$ cat config.mk
export PLATFORM = ihp-sg13g2
export DESIGN_NAME = i2s_dac_transmitter
export DESIGN_NICKNAME = d
export VERILOG_FILES = /design/src/rtl/audio_pkg.sv /design/src/rtl/bclk_divider.sv /design/src/rtl/i2s_dac_transmitter.sv
export SDC_FILE = /design/constraint.sdc
export NUM_CORES = 1
export LEC_CHECK = 0
export ABC_CLOCK_PERIOD_IN_PS = 2900
export BUFFER_PORTS_ARGS = -buffer_cell sg13g2_buf_2
export CAP_MARGIN = 20
export CORE_ASPECT_RATIO = 0.5
export CORE_MARGIN = 20
export CORE_UTILIZATION = 40
export CTS_BUF_LIST = sg13g2_buf_16
export CTS_CLUSTER_SIZE = 4
export DETAILED_ROUTE_END_ITERATION = 10
export GPL_TIMING_DRIVEN = 0
export SLEW_MARGIN = 40
export SYNTH_ARGS = -nofsm -noshare
export SYNTH_HDL_FRONTEND = slang
export SYNTH_HIERARCHICAL = 1
export SYNTH_SLANG_ARGS = --single-unit
$ cat constraint.sdc
create_clock -name clk -period 2.9 [get_ports clk]
set_input_delay 0.29 -clock clk [delete_from_list [all_inputs] [get_ports clk]]
set_output_delay 0.29 -clock clk [all_outputs]
set_load 0.05 [all_outputs]
$ cat src/rtl/audio_pkg.sv
// Shared audio types and frame geometry for the I2S output path.
// A frame word is {left, right}, MSB of left transmitted first.
package audio_pkg;

    typedef logic signed [15:0] sample_t;
    typedef logic [31:0] frame_t;

    localparam int SLOTS_PER_FRAME   = 32;
    localparam int SLOTS_PER_CHANNEL = 16;
    localparam int SLOT_W            = $clog2(SLOTS_PER_FRAME);

    function automatic frame_t pack_frame(input sample_t left, input sample_t right);
        return {left, right};
    endfunction

endpackage

$ cat src/rtl/bclk_divider.sv
// Bit-clock generator: bclk toggles every CLK_DIV system clocks.
// bclkFall is high in the cycle whose closing edge drives bclk from 1 to 0.
module bclk_divider #(
    parameter int CLK_DIV = 4
) (
    input  logic clk,
    input  logic reset,
    output logic bclk,
    output logic bclkFall
);

    localparam int CNT_W = (CLK_DIV > 1) ? $clog2(CLK_DIV) : 1;

    logic [CNT_W-1:0] div_cnt;
    logic             terminal;

    assign terminal = (div_cnt == CNT_W'(CLK_DIV - 1));
    assign bclkFall = terminal && bclk;

    always_ff @(posedge clk) begin
        if (reset) begin
            div_cnt <= '0;
            bclk    <= 1'b0;
        end else if (terminal) begin
            div_cnt <= '0;
            bclk    <= ~bclk;
        end else begin
            div_cnt <= div_cnt + CNT_W'(1);
        end
    end

endmodule

$ cat src/rtl/i2s_dac_transmitter.sv
// I2S serialiser for the DAC: slot counter, frame shift register, one-pair
// holding register with valid/ready handshake and sticky underrun flag.
module i2s_dac_transmitter
    import audio_pkg::*;
#(
    parameter int CLK_DIV = 4
) (
    input  logic    clk,
    input  logic    reset,
    input  sample_t leftSampleIn,
    input  sample_t rightSampleIn,
    input  logic    sampleValid,
    output logic    sampleReady,
    output logic    frameStart,
    output logic    underrun,
    input  logic    clearUnderrun,
    output logic    bclk,
    output logic    lrclk,
    output logic    dacData
);

    logic              bclk_fall;
    logic [SLOT_W-1:0] bit_cnt;
    logic [SLOT_W-1:0] bit_cnt_next;
    frame_t            shift_reg;
    frame_t            next_frame;
    sample_t           hold_l;
    sample_t           hold_r;
    logic              hold_full;
    logic              frame_load;
    logic              set_underrun;

    bclk_divider #(
        .CLK_DIV (CLK_DIV)
    ) u_bclk_divider (
        .clk      (clk),
        .reset    (reset),
        .bclk     (bclk),
        .bclkFall (bclk_fall)
    );

    assign bit_cnt_next = bit_cnt + SLOT_W'(1);
    assign frame_load   = bclk_fall && (bit_cnt_next == '0);
    assign sampleReady  = !hold_full;
    assign set_underrun = frame_load && !hold_full && !sampleValid;

    // Held pair has priority; an empty holder lets a same-cycle pair bypass it.
    always_comb begin
        next_frame = '0;
        if (hold_full) begin
            next_frame = pack_frame(hold_l, hold_r);
        end else if (sampleValid) begin
            next_frame = pack_frame(leftSampleIn, rightSampleIn);
        end
    end

    always_ff @(posedge clk) begin
        if (reset) begin
            bit_cnt    <= SLOT_W'(SLOTS_PER_FRAME - 1);
            lrclk      <= 1'b1;
            dacData    <= 1'b0;
            shift_reg  <= '0;
            hold_l     <= '0;
            hold_r     <= '0;
            hold_full  <= 1'b0;
            frameStart <= 1'b0;
            underrun   <= 1'b0;
        end else begin
            frameStart <= frame_load;

            // dacData lags shift_reg by one slot, giving the I2S one-bit delay.
            if (bclk_fall) begin
                bit_cnt   <= bit_cnt_next;
                lrclk     <= (bit_cnt_next >= SLOT_W'(SLOTS_PER_CHANNEL));
                dacData   <= shift_reg[31];
                shift_reg <= frame_load ? next_frame : (shift_reg << 1);
            end

            if (frame_load) begin
                hold_full <= 1'b0;
            end else if (sampleValid && sampleReady) begin
                hold_l    <= leftSampleIn;
                hold_r    <= rightSampleIn;
                hold_full <= 1'b1;
            end

            if (set_underrun) begin
                underrun <= 1'b1;
            end else if (clearUnderrun) begin
                underrun <= 1'b0;
            end
        end
    end

endmodule

==> run summary, run 1 <==
• 4 — Ys Warns
• 165 — Iter 0 DRT Violations
• 990 — number of filler instances in the final layout
• nor2_2 — cell with the largest stage delay on the worst path
• 0 — number of hold violations in the final report
• 0 ps — Setup TNS Final
• and3_1 > nand4_1 > nor2_2 > buf_8 > buf_1 > a22oi_1 > a21oi_2 — cell-by-cell listing of the critical path
• done — clock tree from TritonCTS
• simple AND/OR/NAND/NOR gates — largest delay contributor family on the critical path
• 3312 — routed via count
• 14.39 mm — WL final
• 16.15 µm² — mean instance size in the synthesized netlist
• 552.7 nW — static leakage
• 0 — number of buffers inserted to repair setup after CTS
• 2980 ps — required time worst endpoint
• 56.21% — period utilization
• 18.88% — fraction of final layout cells with drive strength greater than 1
• 8 — largest fanout of any net on the critical path
• 1283 ps — worst slack at placement
• 442 — post-synthesis cell count
• 2 — maximum number of buffers from clock root to sink
• max-fanout violations — violated checks
• 40 — count of input and output buffers
• 7138 µm² — Post-Synthesis Cell Area
• 300 ps — max incr delay on CP
• 134.5 µm — die height
• 1 — pins over their fanout limit
• 17 — number of buffers created by CTS
• 0 — post-cts repair resize count
• 30 — synth unique cells
• 11.10 mm — HPWL after detailed placement
• reg -> reg — Setup CP Type
• nand2_1 — most common library cell in the layout ignoring fill and taps
• 17110 µm² — area inside the core boundary
• 3723 µm² — sequential standard cell area
• 0.6135 GHz — maximum frequency from static timing analysis
• 6.655% — total track usage
• 609 — Layout Cells excl Fill
• 24 — Core Rows
• 7.924 ps — Post-Route Skew
• 0 — Final setup violation count
• 4 — drt first pass iters
• 1630 ps — shortest period the worst path allows
• 1710 ps — data arrival time of the critical path
• 0 — Pins Over Slew Limit
• 1270 ps — worst reg-to-reg setup slack
• 311.1 nW/µm² — power per cell area
• 3689 — number of global-route vias before repair
• 52.17% — sequential element share of the synthesized area
• 32 — flip-flop count of the largest register, all copies and words added
• 20 ps — Clk pin slew, worst setup/hold paths
• buf_16 — CTS root buf
• 42 — I/O pin count
• 588 — cell count after placement
• in -> reg — class of the tightest hold or removal check
• 0 — total overflow reported by the global router
• 0 — number of hold buffers added after CTS
• 17 — largest net degree at the start of global routing
• finished with violations — run status
• 76 — register bit count reported by yosys
• 2 — total buffers and inverters traversed by the critical path
• 220 ps — clock insertion delay at the later pin of the skew report
• false — unrepaired setup endpoints after global routing
• 0 — DRC violation count after routing
• 4 — level count of the clock H-tree
• 228.9 µm — horizontal extent of the die
• 643 — total number of nets in the final design
• 23.23 mm — wire length of the first global-routing pass
• flop — critical path startpoint category
• 0 — initial antenna violation count
• 41.71% — Initial Utilization
• 9063 µm² — Final Cell Area
• 23.62 µm — Avg WL per Cell
• 0.4745 — last weighted congestion value of the routability-driven placer
• flop — type of element capturing the critical path
• 2890 µm² — area taken by multi-input logic gates
• 30780 µm² — Die Footprint
• 0 — Max-Cap Viols
• 26.97% — synthesis-to-layout area growth
• 0 — number of diodes added for antenna fixing
• 0 — count of antenna-violating nets left after detailed routing
• 1270 ps — final setup margin
• 0.005491 V — maximum vdd ir drop
• 88.27% — worst slew margin relative to its limit
• 76 — clock sink count
• 294.2 ps — Worst-Margin Slew
• 5.438 — number of vias per cell after detailed routing
• 8270 µm² — total placed instance area
• 0 — tap cells
• 165 x nand2_1, 76 x dfrbpq_1, 76 x tiehi — highest-count cells in the layout ignoring fill and taps
-- power by group --
group	total [W]	switching (W)	internal [W]
logic	0.000161	0.000101	0.0000603
registers	0.00146	0.0000105	0.00145
clock network	0.00120	0.000351	0.000848
total	0.00282	0.000463	0.00236
-- metrics by stage --
stage / hold slack (ps) / power [W] / util, %
after global routing: 215.7 / 0.002895 / 52.96
after floorplan: 272.5 / 0.001565 / -
final: 223.0 / 0.002819 / 52.96
after detailed placement: 284.8 / 0.001629 / 48.32
after CTS: 204.0 / 0.002835 / 52.96
after global placement: 281.4 / 0.001615 / 46.97
-- cells by family (layout without fill, tap and decap cells) --
| family | after synthesis | in the layout | share of synthesized area [%] |
|---|---|---|---|
| buffers and inverters | 40 | 133 | 7.144 |
| AOI/OAI and AO/OA | 136 | 136 | 20.37 |
| and+or+nand+nor | 184 | 184 | 19.25 |
| DFF | 76 | 76 | 52.17 |
| muxes | 1 | 1 | 0.2542 |
| other | 2 | 76 | 0.2034 |
| xor gates and xnor gates | 3 | 3 | 0.6102 |
-- synthesized netlist by cell type, drive strengths merged --
cell | number | area share, %
nor3 | 2 | 0.25
tiehi | 2 | 0.20
and2 | 1 | 0.13
o21ai | 34 | 4.3
buf | 36 | 6.8
xnor2 | 2 | 0.41
a22oi | 33 | 5.0
nand2b | 1 | 0.13
inv | 4 | 0.33
a21oi | 67 | 11
nor2 | 7 | 0.76
dfrbpq | 76 | 52
and3 | 1 | 0.18
nand2 | 166 | 17
nand3 | 1 | 0.13
nand4 | 1 | 0.15
xor2 | 1 | 0.20
mux2 | 1 | 0.25
and4 | 1 | 0.20
or2 | 1 | 0.13
a21o | 2 | 0.38
nor2b | 2 | 0.25
-- routing by layer --
layer	wire length (µm)	GRT usage, %
Metal3	6792	11.51
Metal5	0	0
Metal2	7362	15.56
Metal4	231	0
-- worst paths after layout --
| kind | from | end | cells past startpoint |
|---|---|---|---|
| min | reset | u_bclk_divider/div_cnt[0] | 2 |
| max | u_bclk_divider/div_cnt[0] | shift_reg[24] | 7 |
| max reg2reg | u_bclk_divider/div_cnt[0] | shift_reg[24] | 7 |
| min reg2reg | shift_reg[2] | shift_reg[3] | 2 |
-- final cells by class --
class                      count  share of cell area (%)
buffer                        36                   5.365
clock buffer                  17                   8.509
clock inverter                 4                  0.2402
inverter                       4                  0.2603
multi-input combinational    324                   31.89
sequential                    76                   41.08
tie                           76                   6.086
timing repair buffer          72                   6.567
Note: power is estimated with default switching activity, not from simulation.
==> inputs of run 2 (changes only) <==
ABC_AREA = 1   (was not set)
ABC_CLOCK_PERIOD_IN_PS = 1600   (was 2900)
clock period = 1.6 ns   (was 2.9 ns; I/O delays follow)
==> run summary, run 2 <==
• -85.31 ps — worst slack at placement
• flop — critical path startpoint category
• 26.39% — synthesis-to-layout area growth
• 14.45% — fraction of final layout cells with drive strength greater than 1
• 49.55% — sequential element share of the synthesized area
• 6.019 ps — Post-Route Skew
• done — clock tree from TritonCTS
• 54.12% — utilization after layout
• 3825 — number of global-route vias before repair
• 0.4908 — last weighted congestion value of the routability-driven placer
• 32 — flip-flop count of the largest register, all copies and words added
• 42 — I/O pin count
• 8 — largest fanout of any net on the critical path
• 90.49% — worst slew margin relative to its limit
• 24 — Core Rows
• 550.2 nW — static leakage
• reg -> reg — Setup CP Type
• 1590 ps — data arrival time of the critical path
• 3623 — routed via count
• 4 — Ys Warns
• 41 — count of input and output buffers
• 0.6674 GHz — maximum frequency from static timing analysis
• 17 — number of buffers created by CTS
• 42.81% — Initial Utilization
• 76 — clock sink count
• 105 x nand2_1, 76 x dfrbpq_1, 74 x nor2_1, 59 x nand3_1, 57 x a21oi_1 — most used standard cells in the synthesized netlist
• 0 — Final setup violation count
• 0 — count of antenna-violating nets left after detailed routing
• 0 — Max-Cap Viols
• 76 — register bit count reported by yosys
• 6.940% — total track usage
• 0 — DRC violation count after routing
• 719 — total number of nets in the final design
• nand2_1 — most used standard cell by instance count after synthesis
• 23 — synth unique cells
• 93.65% — period utilization
• in -> reg — class of the tightest hold or removal check
• 0.005185 W — PnR Total Power
• 2 — maximum number of buffers from clock root to sink
• 0 — number of diodes added for antenna fixing
• 105 x nand2_1, 76 x dfrbpq_1, 76 x tiehi — highest-count cells in the layout ignoring fill and taps
• buf_16 — CTS root buf
• 7513 µm² — Post-Synthesis Cell Area
• 16.07 mm — WL final
• 136.9 µm — die height
• 20 ps — Clk pin slew, worst setup/hold paths
• 210 ps — clock insertion delay at the later pin of the skew report
• 0 — total overflow reported by the global router
• 546.0 nW/µm² — power per cell area
• 12.60 mm — HPWL after detailed placement
• 101.6 ps — final setup margin
• 4 — level count of the clock H-tree
• nand2_1 — most common library cell in the layout ignoring fill and taps
• 4 — drt first pass iters
• 513 — post-synthesis cell count
• 1690 ps — required time worst endpoint
• 1498 ps — shortest period the worst path allows
• finished with violations — run status
• 49.55% — top-area cell type share of the netlist area
• 1 — pins over their fanout limit
• 32010 µm² — Die Footprint
• 0 — Pins Over Slew Limit
• dfrbpq_1 — flip-flop cell with the highest count after synthesis
• false — unrepaired setup endpoints after global routing
• 25.26 mm — wire length of the first global-routing pass
• 17550 µm² — area inside the core boundary
• 17 — largest net degree at the start of global routing
• 0 — tap cells
• dfrbpq_1 — largest area contributor in the netlist
• 23.46 µm — Avg WL per Cell
• 14.65 µm² — mean instance size in the synthesized netlist
• 0.009597 V — maximum vdd ir drop
• 0 — number of hold violations in the final report
• dfrbpq_1 50%, nand2_1 10%, nor2_1 7.1% — leading cell types by total area after synthesis
• 8684 µm² — total placed instance area
• 9497 µm² — Final Cell Area
• 5.289 — number of vias per cell after detailed routing
• 233.8 µm — horizontal extent of the die
• flop — type of element capturing the critical path
• 0 ps — Setup TNS Final
• 132 — Iter 0 DRT Violations
• 0 — initial antenna violation count
• max-fanout violations — violated checks
• 238.4 ps — Worst-Margin Slew
## run 2: cell type report
type | instances | area (µm²)
fillers | 1032 | 8052
flip-flops and latches | 76 | 3723
multi-input cells | 388 | 3284
clock buffers | 17 | 771.1
repair buffers | 77 | 653.2
tie cells | 76 | 551.6
plain buffers | 38 | 440.9
inverters | 9 | 50.80
clock inverters | 4 | 21.77
## run 2: worst max-delay path: stages (launching register included)
cell and delay [ps]:
dfrbpq_1 210, nand3_1 120, inv_1 70, buf_8 90, nand3_1 80, nor2_2 100
nor2b_2 50, buf_8 80, buf_2 150, buf_8 120, buf_2 130, nand2b_1 60
nand2_1 50, nor2_1 60
## run 2: timing repair
item	4_1_cts	5_1_grt
setup endpoints to repair	26	27
setup buffers	0	0
gates cloned	0	0
resized for setup	3	6
hold buffers	0	0
## run 2: cell families after synthesis
kind of cell           after synthesis  synth area share [%]
flip-flops                          76                 49.55
AO/OA/AOI/OAI                       72                 8.884
buffers and inverters               47                 6.545
XOR/XNOR                             1                0.1932
AND/OR/NAND/NOR                    315                 34.63
other                                2                0.1932
## run 2: stage by stage
stage | hold WS [ps] | cells
global route | 130.9 | 685
floorplan | 268.7 | 587
CTS | 113.1 | 685
finish | 137.1 | 685
detailed placement | 283.4 | 664
global placement | 286.4 | 628
## run 2: where the power goes
part	internal, W	switching [W]	total (W)
sequential	0.00264	0.0000238	0.00266
clock	0.00154	0.000641	0.00218
combinational	0.000143	0.000198	0.000341
## run 2: path summary, 6_finish.rpt
check | start | end | cells after the start | slack, ps
min reg2reg | u_bclk_divider/div_cnt[0] | u_bclk_divider/div_cnt[0] | 1 | 290
min | reset | u_bclk_divider/bclk | 4 | 140
max | u_bclk_divider/div_cnt[0] | hold_l[6] | 13 | 100
max reg2reg | u_bclk_divider/div_cnt[0] | hold_l[6] | 13 | 100
## run 2: layer usage
| layer | part of all wire (%) | vias to the layer above | routed length, µm | global-route usage [%] |
|---|---|---|---|---|
| Metal1 | - | 1987 | - | - |
| Metal4 | 1.2 | 4 | 187 | 0 |
| Metal2 | 48 | 1584 | 7748 | 15.08 |
| Metal5 | 0.056 | - | 9 | 0 |
| Metal3 | 51 | 48 | 8129 | 12.86 |
